The PDK used here is ASAP7 with modified .lib files: the timing, capacitance and power values were changed, while the .lef, .gds and wire RC files are unchanged. All results below are for the modified .lib, and differ from what the original PDK gives.

## src/rtl/dmem_arbiter.sv

```systemverilog
// Two-port arbiter in front of a single-port word memory. Round-robin or fixed
// priority grant, registered responses, byte-masked stores done as read-modify-write.
module dmem_arbiter #(
    parameter int FIXED_PRIO = 0,
    parameter int ADDR_W     = 32
) (
    input  logic              clk,
    input  logic              rst,
    input  logic              p0_req_valid,
    output logic              p0_req_ready,
    input  logic              p0_req_we,
    input  logic [ADDR_W-1:0] p0_req_addr,
    input  logic [31:0]       p0_req_wdata,
    input  logic [3:0]        p0_req_be,
    output logic              p0_rsp_valid,
    output logic [31:0]       p0_rsp_rdata,
    input  logic              p1_req_valid,
    output logic              p1_req_ready,
    input  logic              p1_req_we,
    input  logic [ADDR_W-1:0] p1_req_addr,
    input  logic [31:0]       p1_req_wdata,
    input  logic [3:0]        p1_req_be,
    output logic              p1_rsp_valid,
    output logic [31:0]       p1_rsp_rdata,
    output logic              mem_we,
    output logic [ADDR_W-1:0] mem_addr,
    output logic [31:0]       mem_wdata,
    input  logic [31:0]       mem_rdata
);

    typedef enum logic [1:0] {IDLE, ACCESS, MERGE} state_t;

    state_t            state, state_next;
    logic              last_grant;
    logic              grant_any, grant_port, take;
    logic              we_q, port_q;
    logic [ADDR_W-1:0] addr_q;
    logic [31:0]       wdata_q, merge_q, wdata_hold;
    logic [3:0]        be_q;
    logic              partial_wr, full_wr, done;
    logic [31:0]       rsp_word;
    logic              unused_addr_lsb;

    function automatic logic [31:0] merge_bytes(input logic [31:0] old_word,
                                                input logic [31:0] new_word,
                                                input logic [3:0]  be);
        logic [31:0] result;
        result = old_word;
        for (int k = 0; k < 4; k++) begin
            if (be[k]) result[8*k +: 8] = new_word[8*k +: 8];
        end
        return result;
    endfunction

    // Both valid: alternate away from the previous winner unless port 0 is pinned.
    always_comb begin
        grant_any  = 1'b0;
        grant_port = 1'b0;
        if (p0_req_valid && p1_req_valid) begin
            grant_any  = 1'b1;
            grant_port = (FIXED_PRIO != 0) ? 1'b0 : ~last_grant;
        end else if (p0_req_valid) begin
            grant_any  = 1'b1;
            grant_port = 1'b0;
        end else if (p1_req_valid) begin
            grant_any  = 1'b1;
            grant_port = 1'b1;
        end
    end

    assign take         = (state == IDLE) && grant_any && !rst;
    assign p0_req_ready = take && !grant_port;
    assign p1_req_ready = take && grant_port;

    assign full_wr    = we_q && (be_q == 4'hF);
    assign partial_wr = we_q && (be_q != 4'hF) && (be_q != 4'h0);
    assign done       = ((state == ACCESS) && !partial_wr) || (state == MERGE);
    assign rsp_word   = we_q ? 32'h0 : mem_rdata;

    assign mem_addr        = {addr_q[ADDR_W-1:2], 2'b00};
    assign unused_addr_lsb = ^addr_q[1:0];

    always_comb begin
        state_next = state;
        mem_we     = 1'b0;
        mem_wdata  = wdata_hold;
        case (state)
            IDLE: begin
                if (take) state_next = ACCESS;
            end
            ACCESS: begin
                mem_wdata  = wdata_q;
                mem_we     = full_wr;
                state_next = partial_wr ? MERGE : IDLE;
            end
            MERGE: begin
                mem_wdata  = merge_bytes(merge_q, wdata_q, be_q);
                mem_we     = 1'b1;
                state_next = IDLE;
            end
            default: state_next = IDLE;
        endcase
        if (rst) mem_we = 1'b0;
    end

    always_ff @(posedge clk) begin
        if (rst) state <= IDLE;
        else     state <= state_next;
    end

    // addr_q and wdata_hold are reset so the memory bus never shows X.
    always_ff @(posedge clk) begin
        if (rst) begin
            last_grant   <= 1'b1;
            p0_rsp_valid <= 1'b0;
            p1_rsp_valid <= 1'b0;
            p0_rsp_rdata <= 32'h0;
            p1_rsp_rdata <= 32'h0;
            addr_q       <= '0;
            wdata_hold   <= 32'h0;
        end else begin
            p0_rsp_valid <= 1'b0;
            p1_rsp_valid <= 1'b0;
            if (take) begin
                last_grant <= grant_port;
                addr_q     <= grant_port ? p1_req_addr : p0_req_addr;
            end
            if (state == ACCESS || state == MERGE) wdata_hold <= mem_wdata;
            if (done) begin
                if (port_q) begin
                    p1_rsp_valid <= 1'b1;
                    p1_rsp_rdata <= rsp_word;
                end else begin
                    p0_rsp_valid <= 1'b1;
                    p0_rsp_rdata <= rsp_word;
                end
            end
        end
    end

    always_ff @(posedge clk) begin
        if (take) begin
            port_q  <= grant_port;
            we_q    <= grant_port ? p1_req_we    : p0_req_we;
            wdata_q <= grant_port ? p1_req_wdata : p0_req_wdata;
            be_q    <= grant_port ? p1_req_be    : p0_req_be;
        end
        if (state == ACCESS) merge_q <= mem_rdata;
    end

endmodule
```

## config.mk

```make
export PLATFORM = asap7
export DESIGN_NAME = dmem_arbiter
export DESIGN_NICKNAME = d
export VERILOG_FILES = /design/src/rtl/dmem_arbiter.sv
export SDC_FILE = /design/constraint.sdc
export NUM_CORES = 1
export LEC_CHECK = 0
export BUFFER_PORTS_ARGS = -buffer_cell BUFx4_ASAP7_75t_R
export CAP_MARGIN = 20
export CORE_MARGIN = 1
export CORE_UTILIZATION = 55
export CORNER = TC
export CTS_BUF_LIST = BUFx16f_ASAP7_75t_R
export CTS_CLUSTER_SIZE = 20
export DETAILED_ROUTE_END_ITERATION = 16
export PLACE_DENSITY = 0.85
export SLEW_MARGIN = 40
export SYNTH_ARGS = -nofsm -noshare
export SYNTH_HDL_FRONTEND = slang
export SYNTH_SLANG_ARGS = --single-unit
export TC_NLDM_LIB_FILES = /design/modified/asap7sc7p5t_AO_RVT_TT_nldm_211120.lib /design/modified/asap7sc7p5t_INVBUF_RVT_TT_nldm_220122.lib /design/modified/asap7sc7p5t_OA_RVT_TT_nldm_211120.lib /design/modified/asap7sc7p5t_SIMPLE_RVT_TT_nldm_211120.lib /design/modified/asap7sc7p5t_SEQ_RVT_TT_nldm_220123.lib
```

## constraint.sdc

```tcl
# times in ps, capacitances in fF
create_clock -name clk -period 450 [get_ports clk]
set_input_delay 45 -clock clk [delete_from_list [all_inputs] [get_ports clk]]
set_output_delay 45 -clock clk [all_outputs]
set_load 1 [all_outputs]
```

## asap7_excerpts/config.mk

```make
# Some lines of asap7/config.mk
# The design's config.mk overrides what is set with ?=.
export DONT_USE_CELLS          = *x1p*_ASAP7* *xp*_ASAP7*
export DONT_USE_CELLS          += SDF* ICG*
export MIN_ROUTING_LAYER       ?= M2
export MIN_CLK_ROUTING_LAYER   ?= M4
export MAX_ROUTING_LAYER       ?= M7
```

## asap7_excerpts/tech.lef

```lef
# Some lines of asap7/lef/asap7_tech_1x_201209.lef
LAYER M2
  TYPE ROUTING ;
  DIRECTION HORIZONTAL ;
  WIDTH 0.018 ;
  PITCH 0.045 0.036 ;
END M2
LAYER M3
  TYPE ROUTING ;
  DIRECTION VERTICAL ;
  PITCH 0.036 ;
  WIDTH 0.018 ;
END M3
LAYER M4
  TYPE ROUTING ;
  DIRECTION HORIZONTAL ;
  PITCH 0.048 ;
  WIDTH 0.024 ;
END M4
LAYER M5
  TYPE ROUTING ;
  DIRECTION VERTICAL ;
  PITCH 0.048 ;
  WIDTH 0.024 ;
END M5
LAYER M6
  TYPE ROUTING ;
  DIRECTION HORIZONTAL ;
  PITCH 0.064 ;
  WIDTH 0.032 ;
END M6
LAYER M7
  TYPE ROUTING ;
  DIRECTION VERTICAL ;
  PITCH 0.064 ;
  WIDTH 0.032 ;
  TYPE ROUTING ;
  DIRECTION VERTICAL ;
END M7
# Some lines of asap7/lef/asap7sc7p5t_28_R_1x_220121a.lef
SITE asap7sc7p5t
  CLASS CORE ;
  SIZE 0.054 BY 0.270 ;
END asap7sc7p5t
```

## asap7_excerpts/setRC.tcl

```tcl
# Some lines of asap7/setRC.tcl
# Resistance in kohm and capacitance in fF, per um of wire. Final timing uses extracted values instead.
set_layer_rc -layer M2 -resistance 4.62311E-02 -capacitance 1.84542E-01
set_layer_rc -layer M3 -resistance 3.63251E-02 -capacitance 1.53955E-01
set_layer_rc -layer M4 -resistance 2.03083E-02 -capacitance 1.89434E-01
set_layer_rc -layer M5 -resistance 1.93005E-02 -capacitance 1.71593E-01
set_layer_rc -layer M6 -resistance 1.18619E-02 -capacitance 1.76146E-01
set_layer_rc -layer M7 -resistance 1.25311E-02 -capacitance 1.47030E-01
set_wire_rc -signal -resistance 3.23151E-02 -capacitance 1.73323E-01
set_wire_rc -clock -resistance 5.13971E-02 -capacitance 1.44549E-01
```

## asap7_excerpts/modified/cells.lib

```liberty
/* modified .lib (not the original values) */
/* An excerpt, not the whole library; the values are the modified ones that the flow read. Cells:
   for some kinds of gate, the type with the most instances after synthesis of run 1. It also covers
   part of the worst setup path after layout of run 1. Delay tables are given for some arcs of that
   path, cut to the rows and columns near its slews and loads. Where several tables fit an arc's
   edges, the slowest sets its delay; tables that set no delay on this path are left out. The other
   tables are samples, cut to their first index points. All files have the units and conditions of
   the first. Other cells, attributes and tables are omitted. */
/* /design/modified/asap7sc7p5t_AO_RVT_TT_nldm_211120.lib (modified) */
library (asap7sc7p5t_AO_RVT_TT_nldm_211120) {
  delay_model : table_lookup;
  capacitive_load_unit (1,ff);
  leakage_power_unit : "1pW";
  time_unit : "1ps";
  voltage_unit : "1V";
  nom_voltage : 0.7;
  lu_table_template (delay_template_7x7_x1) {
    variable_1 : input_net_transition;
    variable_2 : total_output_net_capacitance;
  }
  cell (AO21x2_ASAP7_75t_R) {
    area : 0.10206;
    leakage_power () {
      value : 218.023;
    }
    pin (Y) {
      direction : output;
      function : "(A1 * A2) + (B)";
      timing () {
        related_pin : "A1";
        timing_sense : positive_unate;
        timing_type : combinational;
        cell_rise (delay_template_7x7_x1) {
          index_1 ("5, 10, 20");
          index_2 ("1.44, 2.88");
          values ( \
            "20.487, 24.1834", \
            "21.6444, 25.3343", \
            "23.8945, 27.5659" \
          );
        }
      }
    }
    pin (A1) {
      direction : input;
      capacitance : 0.628663;
      rise_capacitance : 0.628663;
      fall_capacitance : 0.620106;
    }
    pin (A2) {
      direction : input;
      capacitance : 0.646134;
      rise_capacitance : 0.646134;
      fall_capacitance : 0.64568;
    }
    pin (B) {
      direction : input;
      capacitance : 0.646864;
      rise_capacitance : 0.638683;
      fall_capacitance : 0.646864;
    }
  }
}
/* /design/modified/asap7sc7p5t_INVBUF_RVT_TT_nldm_220122.lib (modified) */
library (asap7sc7p5t_INVBUF_RVT_TT_nldm_211120) {
  lu_table_template (delay_template_7x7_x1) {
    variable_1 : input_net_transition;
    variable_2 : total_output_net_capacitance;
  }
  cell (BUFx10_ASAP7_75t_R) {
    area : 0.20412;
    pin (Y) {
      direction : output;
      function : "A";
      timing () {
        related_pin : "A";
        timing_sense : positive_unate;
        timing_type : combinational;
        cell_fall (delay_template_7x7_x1) {
          index_1 ("5, 10, 20");
          index_2 ("5.76, 11.52");
          values ( \
            "15.1744, 17.2558", \
            "16.483, 18.5419", \
            "19.0243, 21.0963" \
          );
        }
      }
    }
    pin (A) {
      direction : input;
      capacitance : 1.59316;
      rise_capacitance : 1.59316;
      fall_capacitance : 1.59288;
    }
  }
  cell (BUFx24_ASAP7_75t_R) {
    area : 0.4374;
    pin (Y) {
      direction : output;
      function : "A";
      timing () {
        related_pin : "A";
        timing_sense : positive_unate;
        timing_type : combinational;
        cell_fall (delay_template_7x7_x1) {
          index_1 ("5, 10, 20, 40, 80, 160");
          index_2 ("23.04, 46.08, 92.16");
          values ( \
            "19.338, 22.961, 29.2375", \
            "20.6585, 24.2546, 30.5039", \
            "23.1524, 26.7747, 33.0592", \
            "28.2684, 31.8973, 38.1899", \
            "36.3631, 40.1264, 46.4971", \
            "47.734, 51.7801, 58.4287" \
          );
        }
      }
    }
    pin (A) {
      direction : input;
      capacitance : 3.10234;
      rise_capacitance : 3.10171;
      fall_capacitance : 3.10234;
    }
  }
  cell (BUFx2_ASAP7_75t_R) {
    area : 0.0729;
    leakage_power () {
      value : 125.512;
    }
    pin (Y) {
      direction : output;
      function : "A";
    }
    pin (A) {
      direction : input;
      capacitance : 0.705248;
      rise_capacitance : 0.705248;
      fall_capacitance : 0.705184;
    }
  }
  cell (BUFx4_ASAP7_75t_R) {
    area : 0.10206;
    pin (Y) {
      direction : output;
      function : "A";
      timing () {
        related_pin : "A";
        timing_sense : positive_unate;
        timing_type : combinational;
        cell_fall (delay_template_7x7_x1) {
          index_1 ("10, 20");
          index_2 ("2.88, 5.76");
          values ( \
            "19.5259, 22.0635", \
            "22.0307, 24.5771" \
          );
        }
      }
    }
    pin (A) {
      direction : input;
      capacitance : 0.711151;
      rise_capacitance : 0.711151;
      fall_capacitance : 0.710944;
    }
  }
  cell (INVx1_ASAP7_75t_R) {
    area : 0.04374;
    leakage_power () {
      value : 55.2515;
    }
    pin (Y) {
      direction : output;
      function : "!A";
      timing () {
        related_pin : "A";
        timing_sense : negative_unate;
        timing_type : combinational;
        cell_rise (delay_template_7x7_x1) {
          index_1 ("5, 10");
          index_2 ("0.72, 1.44");
          values ( \
            "5.24943, 7.47935", \
            "6.61151, 8.82808" \
          );
        }
      }
    }
    pin (A) {
      direction : input;
      capacitance : 0.787309;
      rise_capacitance : 0.787309;
      fall_capacitance : 0.786952;
    }
  }
}
/* /design/modified/asap7sc7p5t_OA_RVT_TT_nldm_211120.lib (modified) */
library (asap7sc7p5t_OA_RVT_TT_nldm_211120) {
  lu_table_template (delay_template_7x7_x1) {
    variable_1 : input_net_transition;
    variable_2 : total_output_net_capacitance;
  }
  power_lut_template (power_template_7x7_x1) {
    variable_1 : input_transition_time;
    variable_2 : total_output_net_capacitance;
  }
  cell (OA21x2_ASAP7_75t_R) {
    area : 0.10206;
    leakage_power () {
      value : 179.6;
    }
    pin (Y) {
      direction : output;
      function : "(A1 * B) + (A2 * B)";
      timing () {
        related_pin : "B";
        timing_sense : positive_unate;
        timing_type : combinational;
        when : "(A1 * !A2)";
        cell_fall (delay_template_7x7_x1) {
          index_1 ("5, 10, 20, 40");
          index_2 ("1.44, 2.88");
          values ( \
            "17.2471, 20.2945", \
            "19.0843, 22.1289", \
            "22.7537, 25.7982", \
            "28.9624, 32.1228" \
          );
        }
      }
      internal_power () {
        related_pin : "B";
        when : "(!A1 * A2)";
        rise_power (power_template_7x7_x1) {
          index_1 ("5, 10");
          index_2 ("1.44, 2.88, 5.76");
          values ( \
            "0.193944, 0.203316, 0.212825", \
            "0.189809, 0.198899, 0.208651" \
          );
        }
      }
    }
    pin (A1) {
      direction : input;
      capacitance : 0.820932;
      rise_capacitance : 0.809775;
      fall_capacitance : 0.820932;
    }
    pin (A2) {
      direction : input;
      capacitance : 0.865639;
      rise_capacitance : 0.864208;
      fall_capacitance : 0.865639;
    }
    pin (B) {
      direction : input;
      capacitance : 0.847528;
      rise_capacitance : 0.847528;
      fall_capacitance : 0.836364;
    }
  }
}
/* /design/modified/asap7sc7p5t_SIMPLE_RVT_TT_nldm_211120.lib (modified) */
library (asap7sc7p5t_SIMPLE_RVT_TT_nldm_211120) {
  lu_table_template (delay_template_7x7_x1) {
    variable_1 : input_net_transition;
    variable_2 : total_output_net_capacitance;
  }
  power_lut_template (power_template_7x7_x1) {
    variable_1 : input_transition_time;
    variable_2 : total_output_net_capacitance;
  }
  cell (AND4x1_ASAP7_75t_R) {
    area : 0.10206;
    leakage_power () {
      value : 148.326;
    }
    pin (Y) {
      direction : output;
      function : "(A * B * C * D)";
      timing () {
        related_pin : "A";
        timing_sense : positive_unate;
        timing_type : combinational;
        cell_rise (delay_template_7x7_x1) {
          index_1 ("5, 10");
          index_2 ("0.72, 1.44");
          values ( \
            "32.2278, 37.2756", \
            "33.609, 38.7001" \
          );
        }
      }
    }
    pin (A) {
      direction : input;
      capacitance : 0.778952;
      rise_capacitance : 0.777437;
      fall_capacitance : 0.778952;
    }
    pin (B) {
      direction : input;
      capacitance : 0.723803;
      rise_capacitance : 0.723803;
      fall_capacitance : 0.708931;
    }
    pin (C) {
      direction : input;
      capacitance : 0.719588;
      rise_capacitance : 0.719588;
      fall_capacitance : 0.702278;
    }
    pin (D) {
      direction : input;
      capacitance : 0.74379;
      rise_capacitance : 0.74379;
      fall_capacitance : 0.726791;
    }
  }
  cell (NAND2x1_ASAP7_75t_R) {
    area : 0.08748;
    leakage_power () {
      value : 115.869;
    }
    pin (Y) {
      direction : output;
      function : "(!A) + (!B)";
      timing () {
        related_pin : "A";
        timing_sense : negative_unate;
        timing_type : combinational;
        cell_rise (delay_template_7x7_x1) {
          index_1 ("5, 10, 20");
          index_2 ("0.72, 1.44, 2.88");
          values ( \
            "8.71676, 11.2067, 16.0632", \
            "10.1577, 12.7294, 17.5696", \
            "13.2306, 15.7538, 20.654" \
          );
        }
      }
    }
    pin (A) {
      direction : input;
      capacitance : 1.41596;
      rise_capacitance : 1.41596;
      fall_capacitance : 1.36418;
    }
    pin (B) {
      direction : input;
      capacitance : 1.41617;
      rise_capacitance : 1.41405;
      fall_capacitance : 1.41617;
    }
  }
  cell (NOR2x1_ASAP7_75t_R) {
    area : 0.08748;
    leakage_power () {
      value : 114.888;
    }
    pin (Y) {
      direction : output;
      function : "(!A * !B)";
      timing () {
        related_pin : "A";
        timing_sense : negative_unate;
        timing_type : combinational;
        cell_rise (delay_template_7x7_x1) {
          index_1 ("5, 10, 20");
          index_2 ("0.72, 1.44");
          values ( \
            "9.02126, 11.7484", \
            "10.4828, 13.2314", \
            "12.8032, 15.8618" \
          );
        }
      }
      internal_power () {
        related_pin : "B";
        rise_power (power_template_7x7_x1) {
          index_1 ("5, 10, 20");
          index_2 ("0.72, 1.44, 2.88");
          values ( \
            "0.246327, 0.251155, 0.254624", \
            "0.238518, 0.245946, 0.248007", \
            "0.233156, 0.237114, 0.241512" \
          );
        }
      }
    }
    pin (A) {
      direction : input;
      capacitance : 1.37186;
      rise_capacitance : 1.32033;
      fall_capacitance : 1.37186;
    }
    pin (B) {
      direction : input;
      capacitance : 1.39354;
      rise_capacitance : 1.39354;
      fall_capacitance : 1.39015;
    }
  }
  cell (OR3x1_ASAP7_75t_R) {
    area : 0.08748;
    leakage_power () {
      value : 114.592;
    }
    pin (Y) {
      direction : output;
      function : "(A) + (B) + (C)";
      timing () {
        related_pin : "C";
        timing_sense : positive_unate;
        timing_type : combinational;
        cell_fall (delay_template_7x7_x1) {
          index_1 ("10, 20, 40");
          index_2 ("0.72, 1.44, 2.88");
          values ( \
            "19.7703, 22.2161, 26.2623", \
            "21.1905, 23.6329, 27.6623", \
            "23.6983, 26.1648, 30.2221" \
          );
        }
      }
    }
    pin (A) {
      direction : input;
      capacitance : 0.567849;
      rise_capacitance : 0.567849;
      fall_capacitance : 0.565836;
    }
    pin (B) {
      direction : input;
      capacitance : 0.53094;
      rise_capacitance : 0.520073;
      fall_capacitance : 0.53094;
    }
    pin (C) {
      direction : input;
      capacitance : 0.531214;
      rise_capacitance : 0.519334;
      fall_capacitance : 0.531214;
    }
  }
  cell (TIELOx1_ASAP7_75t_R) {
    area : 0.04374;
    leakage_power () {
      value : 2.64894;
    }
    pin (L) {
      direction : output;
      function : "0";
    }
  }
  cell (XNOR2x2_ASAP7_75t_R) {
    area : 0.16038;
    leakage_power () {
      value : 215.249;
    }
    pin (Y) {
      direction : output;
      function : "(A * B) + (!A * !B)";
      timing () {
        related_pin : "A";
        timing_sense : positive_unate;
        timing_type : combinational;
        when : "B";
        cell_rise (delay_template_7x7_x1) {
          index_1 ("5, 10");
          index_2 ("1.44, 2.88");
          values ( \
            "21.6738, 25.3315", \
            "22.8165, 26.4738" \
          );
        }
      }
    }
    pin (A) {
      direction : input;
      capacitance : 1.00183;
      rise_capacitance : 0.997445;
      fall_capacitance : 1.00183;
    }
    pin (B) {
      direction : input;
      capacitance : 0.968558;
      rise_capacitance : 0.968558;
      fall_capacitance : 0.860843;
    }
  }
}
/* /design/modified/asap7sc7p5t_SEQ_RVT_TT_nldm_220123.lib (modified) */
library (asap7sc7p5t_SEQ_RVT_TT_nldm_220123) {
  lu_table_template (delay_template_7x7) {
    variable_1 : input_net_transition;
    variable_2 : total_output_net_capacitance;
  }
  power_lut_template (passive_power_template_7x1) {
    variable_1 : input_transition_time;
  }
  cell (DFFHQNx1_ASAP7_75t_R) {
    area : 0.2916;
    leakage_power () {
      value : 202.169;
    }
    pin (QN) {
      direction : output;
      function : "IQN";
    }
    pin (CLK) {
      direction : input;
      capacitance : 0.645641;
      rise_capacitance : 0.645275;
      fall_capacitance : 0.645641;
      internal_power () {
        when : "(!D * !QN)";
        fall_power (passive_power_template_7x1) {
          index_1 ("5, 10");
          values ( \
            "0.682866, 0.678782" \
          );
        }
      }
    }
    pin (D) {
      direction : input;
      capacitance : 0.759998;
      rise_capacitance : 0.759998;
      fall_capacitance : 0.75576;
    }
    ff (IQN,IQNN) {
      clocked_on : "CLK";
      next_state : "!D";
    }
  }
  cell (DFFHQNx3_ASAP7_75t_R) {
    area : 0.32076;
    pin (QN) {
      direction : output;
      function : "IQN";
      timing () {
        related_pin : "CLK";
        timing_sense : non_unate;
        timing_type : rising_edge;
        cell_fall (delay_template_7x7) {
          index_1 ("10, 20");
          index_2 ("1.44, 2.88, 5.76");
          values ( \
            "44.4788, 47.7301, 52.9315", \
            "46.6734, 49.927, 55.1278" \
          );
        }
      }
    }
    pin (CLK) {
      direction : input;
      capacitance : 0.646356;
      rise_capacitance : 0.646356;
      fall_capacitance : 0.645989;
    }
    pin (D) {
      direction : input;
      capacitance : 0.759805;
      rise_capacitance : 0.759805;
      fall_capacitance : 0.756125;
    }
    ff (IQN,IQNN) {
      clocked_on : "CLK";
      next_state : "!D";
    }
  }
}
```

The following results are with the modified .lib, not the original.
=== Use of the excerpt's cells after synthesis of run 1 ===
{| class="wikitable"
|+ Instances and area
! cell type !! count !! area (µm²)
|-
| DFFHQNx1 || 201 || 58.612
|-
| NOR2x1 || 157 || 13.734
|-
| INVx1 || 137 || 5.992
|-
| BUFx2 || 86 || 6.269
|-
| OA21x2 || 68 || 6.940
|-
| AND4x1 || 67 || 6.838
|-
| NAND2x1 || 65 || 5.686
|-
| AO21x2 || 60 || 6.124
|-
| OR3x1 || 33 || 2.887
|-
| XNOR2x2 || 1 || 0.160
|-
| TIELOx1 || 1 || 0.044
|-
| types not in the excerpt (22) || 238 || 30.108
|-
| all cells || 1114 || 143.394
|}

=== Worst setup path after layout of run 1, arc by arc ===
Extracted parasitics: loads include the wires, and delays are computed at the effective capacitance, not at the whole load.

* Path type: register to output
* Clock arrival at the launching flip-flop: 49.3 ps

{| class="wikitable"
|+ Arc by arc
! cell type !! pins !! edges !! wire delay to the input (ps) !! input transition (ps) !! output load (fF) !! arc delay (ps)
|-
| DFFHQNx3 || CLK -> QN || rise -> fall || 0.0 || 13.7 || 2.31 || 47.2
|-
| BUFx10 || A -> Y || fall -> fall || 0.2 || 19.6 || 4.08 || 18.3
|-
| BUFx24 || A -> Y || fall -> fall || 0.2 || 6.9 || 88.36 || 19.3
|-
| BUFx24 || A -> Y || fall -> fall || 29.3 || 97.7 || 64.86 || 39.6
|-
| OA211x2 || B -> Y || fall -> fall || 26.9 || 87.3 || 0.63 || 62.5
|-
| OR3x1 || C -> Y || fall -> fall || 0.0 || 14.7 || 1.59 || 23.2
|-
| OA21x2 || B -> Y || fall -> fall || 0.1 || 13.2 || 1.04 || 19.4
|-
| BUFx4 || A -> Y || fall -> fall || 0.1 || 13.1 || 1.20 || 18.8
|}

* Arrival: 354.5 ps
* Data required time: 405.0 ps
* Path slack: 50.5 ps

The following results are with the modified .lib, not the original.
==> results of run 1 <==
==> layout make-up <==
class	instances	area (µm²)
clock buffer	15	4.811
clock inverter	6	0.6561
fill	1278	79.10
inverter	139	6.153
multi-input combinational	671	70.00
sequential	201	58.66
tap	118	3.441
tie	2	0.08748
timing repair buffer	317	33.45
==> worst paths after layout <==
kind	start	to	slack, ps	depth (start not counted)
max	state[0]	mem_wdata[9]	50	7
min	p1_req_addr[8]	addr_q[8]	24	2
min reg2reg	wdata_q[31]	wdata_hold[31]	45	1
max reg2reg	state[0]	wdata_hold[7]	136	6
==> where the power goes <==
group | leakage, nW | internal (W) | switching, W
combinational | 130 | 0.000295 | 0.000222
clock | 7.65 | 0.000241 | 0.000250
sequential | 39.8 | 0.000765 | 0.0000834
total | 178 | 0.00130 | 0.000555
==> Yosys cell counts (4+ instances only) <==
cell,count,area [µm²]
OA21x2,68,6.940
OA211x2,63,7.348
OR3x1,33,2.887
AO32x1,4,0.4666
AO222x2,37,6.474
AND2x2,6,0.5249
AO221x1,18,2.624
AOI21x1,34,3.966
BUFx12f,4,1.050
NAND2x1,65,5.686
BUFx3,6,0.5249
INVx1,137,5.992
AO221x2,10,1.604
BUFx4f,4,0.4666
AND4x1,67,6.838
AO21x1,38,3.324
DFFHQNx1,201,58.61
NOR2x1,157,13.73
AO21x2,60,6.124
BUFx2,86,6.269
==> state kept, by name, indices dropped and copies added (netlist names) <==
name and cells:
p0_rsp_rdata 32, be_q 4, wdata_q 32, state 2, port_q 1, p1_rsp_rdata 32
wdata_hold 32, last_grant 1, we_q 1, p1_rsp_valid 1, addr_q 30, merge_q 32
p0_rsp_valid 1
==> per-stage QoR <==
stage	instance area (µm²)	util, %	cells
4_1_cts	175.8	68.60	1465
6_report	177.2	69.14	1469
3_5_place_dp	170.4	66.47	1444
2_1_floorplan	143.4	-	1115
3_3_place_gp	170.4	66.47	1444
5_1_grt	177.2	69.14	1469
==> critical path, delay by kind of cell, from the launching register on <==
family	cells	cell delay [ps]
AO/OA/AOI/OAI	2	82
AND/OR/NAND/NOR	1	23
buffers and inverters	4	96
flip-flops	1	47
==> per-layer routing <==
metal	wire, µm	GRT usage [%]	vias to the layer above
M7	0	0	-
M6	0	0	0
M5	132	2.667	0
M4	446	5.988	158
M3	1701	25.39	710
M2	1072	23.72	5719
M1	-	-	4310
==> logic make-up (layout without fill, tap and decap cells) <==
group	Yosys count	in the layout	share of synthesized area, %
AO/OA/AOI/OAI	335	335	27.39
XOR/XNOR	1	1	0.1118
buffers and inverters	241	477	10.28
flip-flops	201	201	40.87
other	1	2	0.03050
AND/OR/NAND/NOR	335	335	21.31
==> summary.txt, run 1 <==
Outcome
  • Status: complete, no violations

Cells and area
  • Most common cell after layout, fill and taps aside: BUFx4
  • Antenna cells: 0
  • Fraction of layout cells with a size suffix above 1: 43.60%
  • Nets: 1520
  • Layout Area Growth over Synthesis: 23.61%
  • Most frequent cells in the layout: BUFx4 (300), DFFHQNx1 (199), NOR2x1 (157)

Worst setup path
  • Startpoint types: flip-flop
  • Slowest cell on the critical path: OA211x2
  • Slowest Stage Delay on Critical Path: 63 ps
  • Cell Chain, Critical Path: BUFx10 > BUFx24 > BUFx24 > OA211x2 > OR3x1 > OA21x2 > BUFx4
  • Crit Path Max Fanout: 74
  • CP arrival: 355 ps
  • Most used cell along the critical path: BUFx24
  • Worst path required time: 405 ps
  • Setup CP Type: flip-flop to primary output
  • Crit. End Element: primary output

Floorplan
  • Die Span X: 18.15 µm
  • Die height: 18.15 µm
  • Num rows: 59
  • CORE AREA: 256.3 µm²
  • Die Area: 329.3 µm²
  • Number of I/O pins: 307
  • Initial Utilization: 55.94%

Place
  • Port Buffers: 300
  • Final HPWL DP: 2401 µm
  • Post-Place Setup Slack: 109.2 ps
  • GP Congestion: 0.5766

Logic synthesis
  • Syn Std Cell Area: 143.4 µm²
  • Mean Syn Cell Area: 0.1287 µm²
  • Post-synth ARST share: 0%
  • Main synth FF type: DFFHQNx1
  • #FFs+latches synth: 201
  • Register area share after synthesis: 40.87%
  • Syn Inst Count: 1114
  • Synth cell types: 33
  • Ys Warns: 1

Detailed routing
  • DR WL/cell: 2.283 µm
  • Final antenna-violating net count: 0
  • Total wire length: 3353 µm
  • Starting DRT DRC Count: 318
  • DR vias/cell: 7.418
  • DRC errors left: 0
  • Vias: 10.90k
  • Pre-Repair DR Iteration Count: 4

STA
  • Min cycle time layout: 399.5 ps
  • Hold slack: 23.61 ps
  • RSZ-0062 raised after global routing: false
  • Max-slew violations: 0
  • Count of final setup violators: 0
  • Setup tns final: 0 ps
  • Fmax: 2503 MHz
  • Worst-case clock skew: 5.382 ps
  • Relative slew slack: 41.94%
  • Fin crit share: 88.79%
  • Worst-Margin Slew: 185.8 ps
  • Final hold violation count: 0
  • Setup ws final: 50.45 ps

Global routing
  • Largest net degree at the start of global routing: 130
  • First-pass GRT wire length: 5106 µm
  • Global route total overflow: 0
  • Vias in the first global route: 10.27k
  • Gr usage total: 11.86%

Power
  • Peak VDD IR: 0.006603 V
  • P_leak: 177.8 nW
  • Power, Total: 0.001856 W
  • Power Dens Cells: 10470 mW/mm²

Run
  • Max-cap violations: 0

CTS
  • CTS H-Tree Depth: 1
  • CTS tree: done
  • CTS resizes: 0
  • Clock-pin slew on the worst setup and hold paths: 15 ps
  • CTS max path bufs: 3
  • Skew-Pair Late Insertion Delay: 50 ps
  • Total CTS buffers: 14
  • CTS root buf: BUFx16f
  • CTS Hold Bufs: 0
  • Post-CTS Setup Repair Bufs: 0
  • Clock Sink Count: 201

Worst hold path
  • Hold Path Class: input port to flip-flop
Note: power is estimated with default switching activity, not from simulation.
==> inputs of run 2 (changes only) <==
- CORE_UTILIZATION: 55 -> 44
- PLACE_DENSITY: 0.85 -> 0.71
The following results are with the modified .lib, not the original.
==> run 2 against run 1 <==
Compared with the run above: global-route usage is 1.7 points lower; combinational power is 2% lower; clock power about the same; non-clock buffer count grew 2; maximum frequency grew 3.0%; sequential cell count did not move; count of clock-buffer cells in the layout unchanged; sequential power is 1% higher; cell count rose by 1.2%; setup slack better by 12 ps; routed wire length rose by 5.5%; first-iteration DRC count fell by 6.0%.
==> summary.txt, run 2 (synthesis results as in run 1) <==
Outcome
  • Status: complete, no violations (unchanged)

Power
  • Flop pwr share: 46.2% (was 45.7%)
  • P_leak: 177.2 nW (was 177.8 nW)
  • Clock power frac: 26.6% (was 26.5%)
  • Internal power: 0.001299 W (was 0.001301 W)
  • NetSw: 0.0005575 W (was 0.0005551 W)
  • Switching share of power: 30.03% (was 29.91%)
  • Combinational Power Share: 27.3% (was 27.9%)
  • Power, Total: 0.001857 W (was 0.001856 W)
  • Peak VDD IR: 0.003733 V (was 0.006603 V)
  • Power Dens Cells: 10460 mW/mm² (was 10470 mW/mm²)

Detailed routing
  • Vias: 10.95k (was 10.90k)
  • DRC errors left: 0 (unchanged)
  • M4 wire length: 428 µm (was 446 µm)
  • DR WL/cell: 2.380 µm (was 2.283 µm)
  • Total wire length: 3537 µm (was 3353 µm)
  • Top routing layer in use: M5 (unchanged)
  • Pre-Repair DR Iteration Count: 4 (unchanged)
  • Starting DRT DRC Count: 299 (was 318)
  • Detail Route M3 WL: 1691 µm (was 1701 µm)
  • DR vias/cell: 7.366 (was 7.418)
  • Final antenna-violating net count: 0 (unchanged)
  • Post-route M2 wirelength: 1281 µm (was 1072 µm)

STA
  • RSZ-0062 raised after global routing: false (unchanged)
  • Fmax: 2577 MHz (was 2503 MHz)
  • Min cycle time layout: 388.0 ps (was 399.5 ps)
  • Count of final setup violators: 0 (unchanged)
  • Final hold violation count: 0 (unchanged)
  • Max-slew violations: 0 (unchanged)
  • Worst-Margin Slew: 191.2 ps (was 185.8 ps)
  • Fin crit share: 86.22% (was 88.79%)
  • Worst-case clock skew: 5.715 ps (was 5.382 ps)
  • Setup tns final: 0 ps (unchanged)
  • Relative slew slack: 40.25% (was 41.94%)

Worst setup path
  • Worst path required time: 405 ps (about the same)
  • Crit Path Max Fanout: 77 (was 74)
  • Worst r2r path cells: 6 (unchanged)
  • Setup CP Type: flip-flop to primary output (unchanged)
  • R2R Path Start: state[0] (unchanged)
  • Crit. Startpoint: state[0] (unchanged)
  • Crit. End Element: primary output (unchanged)
  • CP arrival: 343 ps (was 355 ps)
  • Startpoint types: flip-flop (unchanged)

Cells and area
  • Nets: 1522 (was 1520)
  • Fraction of layout cells with a size suffix above 1: 43.65% (was 43.60%)
  • Flip-flop and latch area: 58.66 µm² (unchanged)
  • Area occupied by multi-input gates: 70.00 µm² (unchanged)
  • Antenna cells: 0 (unchanged)
  • Final Util: 55.40% (was 69.14%)
  • Most common cell after layout, fill and taps aside: BUFx4 (unchanged)
  • Final non-filler cell total: 1486 (was 1469)
  • Most frequent cells in the layout: BUFx4 (300), DFFHQNx1 (199), NOR2x1 (157) (unchanged)
  • FILL cells: 1618 (was 1278)
  • Layout Area Growth over Synthesis: 23.80% (was 23.61%)

CTS
  • CTS root buf: BUFx16f (unchanged)
  • Skew-Pair Late Insertion Delay: 51 ps (was 50 ps)
  • Clock Sink Count: 201 (unchanged)
  • Total CTS buffers: 14 (unchanged)
  • CTS tree: done (unchanged)
  • Post-CTS Setup Repair Bufs: 0 (unchanged)
  • CTS Hold Bufs: 0 (unchanged)
  • CTS max path bufs: 3 (unchanged)
  • CTS H-Tree Depth: 1 (unchanged)
  • CTS resizes: 0 (unchanged)
  • Clock-pin slew on the worst setup and hold paths: 17 ps (was 15 ps)

Run
  • Max-cap violations: 0 (unchanged)

Global routing
  • First-pass GRT wire length: 5318 µm (was 5106 µm)
  • Vias in the first global route: 10.08k (was 10.27k)
  • Largest net degree at the start of global routing: 128 (was 130)
  • Gr usage total: 10.16% (was 11.86%)
  • Global route total overflow: 0 (unchanged)

Place
  • Final HPWL DP: 2530 µm (was 2401 µm)
  • Port Buffers: 300 (unchanged)
  • GP Congestion: 0.5757 (was 0.5766)
  • Cell count after placement: 1461 (was 1444)

Floorplan
  • Die Span X: 20.05 µm (was 18.15 µm)
  • Num rows: 66 (was 59)
  • CORE AREA: 320.4 µm² (was 256.3 µm²)
  • Number of I/O pins: 307 (unchanged)
  • Initial Utilization: 44.75% (was 55.94%)
  • Die Area: 402.1 µm² (was 329.3 µm²)
  • Die height: 20.05 µm (was 18.15 µm)

Worst hold path
  • Hold Path Class: input port to flip-flop (unchanged)
  • Min-delay src: mem_rdata[28] (was p1_req_addr[8])
  • Hold depth: 2 (unchanged)
==> run 2: worst paths after layout <==
kind              slack, ps             end
hold reg to reg          51  wdata_hold[31]
setup reg to reg        136      wdata_q[9]
setup / recovery         62   mem_wdata[13]
hold / removal           24     merge_q[28]
==> run 2: critical path: stages (launching register included) <==
cell and delay [ps]:
DFFHQNx3 51, BUFx10 27, BUFx24 35, OA211x2 68
OR3x1 23, OA21x2 19, BUFx4 18
==> run 2: stage by stage <==
stage	setup WS (ps)	instance area (µm²)	hold slack [ps]
5_1_grt	59.60	177.5	19.64
4_1_cts	59.53	176.4	19.82
3_5_place_dp	118.1	170.9	51.61
6_report	62.02	177.5	23.58
3_3_place_gp	125.6	170.9	50.60
2_1_floorplan	222.6	143.4	48.21
==> run 2: final cells by class <==
class,instances,area share [%]
multi-input cells,671,39.43
tie cells,2,0.04928
well taps,132,2.168
clock inverters,7,0.3942
clock buffers,15,2.710
inverters,139,3.466
repair buffers,319,18.74
flip-flops and latches,201,33.04
==> run 2: routing by layer <==
layer	vias to the layer above	track usage, %
M5	0	2.378
M6	0	0
M7	-	0
M1	4315	-
M4	155	5.377
M3	650	20.47
M2	5826	21.38
==> run 2: power by group through the flow <==
stage               logic [W]  clock network (W)  registers (W)
CTS                  0.000505           0.000497       0.000862
global route         0.000526           0.000511       0.000862
global placement     0.000502                  0       0.000877
floorplan            0.000415                  0       0.000836
detailed placement   0.000504                  0       0.000878
finish               0.000506           0.000493       0.000858
==> inputs of run 3 (changes only) <==
- clock period: 450 -> 360 ps (I/O delays scaled with it)
The following results are with the modified .lib, not the original.
==> run 3 against run 2 <==
Compared with the run above: the run now ends with setup timing unresolved; cell area grew 0.15%; clock skew down 0.28 ps; count of clock-buffer cells in the layout stayed put; first-iteration DRC count up 17%; register-to-register slack lost 89 ps; clock power rose by 25%; critical path type unchanged; critical endpoint is now mem_wdata[8]; largest cell class unchanged; largest power group unchanged.
==> summary.txt, run 3 (synthesis results as in run 1) <==
Floorplan
  • Die height: 20.05 µm (unchanged)
  • Initial Utilization: 44.75% (unchanged)
  • Number of I/O pins: 307 (unchanged)
  • Die Span X: 20.05 µm (unchanged)
  • CORE AREA: 320.4 µm² (unchanged)
  • Die Area: 402.1 µm² (unchanged)
  • Num rows: 66 (unchanged)

STA
  • Setup ws final: -17.78 ps (was 62.02 ps)
  • Min cycle time layout: 377.8 ps
  • Count of final setup violators: 10 (was 0)
  • Final hold violation count: 0 (unchanged)
  • Fin crit share: 104.9%
  • Setup tns final: -121.8 ps (was 0 ps)
  • Fmax: 2647 MHz
  • Hold slack: 13.43 ps (was 23.58 ps)
  • Worst-case clock skew: 5.434 ps (was 5.715 ps)
  • Worst-Margin Slew: 214.9 ps (was 191.2 ps)
  • RSZ-0062 raised after global routing: false (unchanged)
  • Max-slew violations: 0 (unchanged)
  • Relative slew slack: 32.84% (was 40.25%)

CTS
  • CTS root buf: BUFx16f (unchanged)
  • CTS max path bufs: 3 (unchanged)
  • CTS Hold Bufs: 0 (unchanged)
  • CTS H-Tree Depth: 1 (unchanged)
  • CTS tree: done (unchanged)
  • Clock Sink Count: 201 (unchanged)
  • CTS resizes: 0 (unchanged)
  • Skew-Pair Late Insertion Delay: 51 ps (about the same)
  • Post-CTS Setup Repair Bufs: 0 (unchanged)
  • Total CTS buffers: 14 (unchanged)
  • Clock-pin slew on the worst setup and hold paths: 18 ps (was 17 ps)

Worst setup path
  • Worst r2r dst: wdata_q[4] (was wdata_q[9])
  • Worst path required time: 324 ps (was 405 ps)
  • Crit. End Element: primary output (unchanged)
  • Crit path to: mem_wdata[8] (was mem_wdata[13])
  • Setup CP Type: flip-flop to primary output (unchanged)
  • Slowest Stage Delay on Critical Path: 91 ps (was 68 ps)
  • Crit. Startpoint: state[0] (unchanged)
  • Worst r2r path cells: 5 (was 6)
  • Crit Path Max Fanout: 63 (was 77)
  • CP arrival: 342 ps (was 343 ps)
  • Slowest cell on the critical path: OA211x2 (unchanged)
  • CP Buf/Inv Count: 2 (was 3)
  • Levels on crit path: 5 (was 6)
  • Startpoint types: flip-flop (unchanged)
  • Register-to-register setup slack: 47 ps (was 136 ps)
  • Cell Chain, Critical Path: BUFx6f > OA211x2 > OR3x1 > OA21x2 > BUFx4 (was BUFx10 > BUFx24 > OA211x2 > OR3x1 > OA21x2 > BUFx4)
  • CP delay by family, top: compound AO/OA/AOI/OAI gates (unchanged)
  • R2R Path Start: state[0] (unchanged)

Power
  • Internal power: 0.001626 W (was 0.001299 W)
  • Switching share of power: 30.05% (was 30.03%)
  • P_leak: 177.2 nW (about the same)
  • NetSw: 0.0006988 W (was 0.0005575 W)
  • Combinational Power Share: 28.6% (was 27.3%)
  • Flop pwr share: 44.9% (was 46.2%)
  • Power Dens Cells: 13080 mW/mm² (was 10460 mW/mm²)
  • Clock power frac: 26.5% (was 26.6%)
  • Peak VDD IR: 0.004863 V (was 0.003733 V)
  • Power, Total: 0.002325 W (was 0.001857 W)

Outcome
  • Failing checks: setup timing
  • Status: complete, but fails checks (was complete, no violations)

Detailed routing
  • DRC errors left: 0 (unchanged)
  • Pre-Repair DR Iteration Count: 6 (was 4)
  • Starting DRT DRC Count: 350 (was 299)
  • DR vias/cell: 7.274 (was 7.366)
  • DR WL/cell: 2.392 µm (was 2.380 µm)
  • Total wire length: 3559 µm (was 3537 µm)
  • Vias: 10.82k (was 10.95k)
  • Final antenna-violating net count: 0 (unchanged)

Cells and area
  • Final Util: 55.48% (was 55.40%)
  • Final non-filler cell total: 1488 (was 1486)
  • Nets: 1526 (was 1522)
  • Most frequent cells in the layout: BUFx4 (300), DFFHQNx1 (199), NOR2x1 (157) (unchanged)
  • Fraction of layout cells with a size suffix above 1: 43.88% (was 43.65%)
  • Antenna cells: 0 (unchanged)
  • Layout Area Growth over Synthesis: 23.99% (was 23.80%)
  • Most common cell after layout, fill and taps aside: BUFx4 (unchanged)

Global routing
  • Global route total overflow: 0 (unchanged)
  • First-pass GRT wire length: 5405 µm (was 5318 µm)
  • Largest net degree at the start of global routing: 102 (was 128)
  • Gr usage total: 10.34% (was 10.16%)
  • Vias in the first global route: 10.26k (was 10.08k)

Worst hold path
  • Hold depth: 2 (unchanged)
  • Hold Path Class: input port to flip-flop (unchanged)
  • Min-delay src: mem_rdata[30] (was mem_rdata[28])

Place
  • GP Congestion: 0.5786 (was 0.5757)
  • Cell count after placement: 1466 (was 1461)
  • Final HPWL DP: 2484 µm (was 2530 µm)
  • Port Buffers: 300 (unchanged)

Run
  • Max-cap violations: 0 (unchanged)
-- run 3: changes by cell type in the layout (fill, tap and decap cells not counted), sizes merged --
cell,change
BUF,+4
INV,-2
-- run 3: cell type report --
type                            count  area (µm²)
Tie cell                            2     0.08748
Tap cell                          132       3.849
Multi-Input combinational cell    671       70.00
Sequential cell                   201       58.66
Inverter                          139       6.153
Clock inverter                      5      0.6124
Clock buffer                       15       4.811
Timing Repair Buffer              323       33.62
Fill cell                        1655       142.7
-- run 3: worst reg2reg max path: cells and delay by family (launching register included) --
kind / cells / stage delay (ps)
compound gates: 1 / 89
buf+inv: 2 / 57
flops: 1 / 48
simple gates: 2 / 107
-- run 3: power by group through the flow --
stage / registers, W / logic [W] / clock network [W]
after floorplan: 0.00104 / 0.000519 / 0
after global placement: 0.00107 / 0.000660 / 0
after detailed placement: 0.00107 / 0.000664 / 0
after CTS: 0.00105 / 0.000666 / 0.000622
after global routing: 0.00105 / 0.000692 / 0.000640
final: 0.00104 / 0.000666 / 0.000615
-- run 3: worst min-delay path by stage --
| stage | end | slack (ps) |
|---|---|---|
| after floorplan | wdata_hold[31] | 48 |
| after global placement | wdata_hold[31] | 50 |
| after detailed placement | wdata_hold[31] | 50 |
| after CTS | merge_q[25] | 10 |
| after global routing | addr_q[28] | 10 |
| final | merge_q[30] | 13 |
-- run 3: per-stage QoR --
step	cell area, µm²	setup WS (ps)
finish	177.8	-17.78
global route	177.8	2.768
CTS	177.0	3.802
detailed placement	171.6	59.76
global placement	171.6	60.81
floorplan	143.4	136.0
-- run 3: layer usage --
| layer | track usage, % | share of wire, % | routed length (µm) | vias to the layer above |
|---|---|---|---|---|
| M2 | 21.46 | 36 | 1285 | 5720 |
| M4 | 5.502 | 12 | 423 | 160 |
| M5 | 2.789 | 4.4 | 157 | 0 |
| M7 | 0 | 0 | 0 | - |
| M6 | 0 | 0 | 0 | 0 |
| M1 | - | - | - | 4321 |
| M3 | 20.78 | 48 | 1693 | 622 |
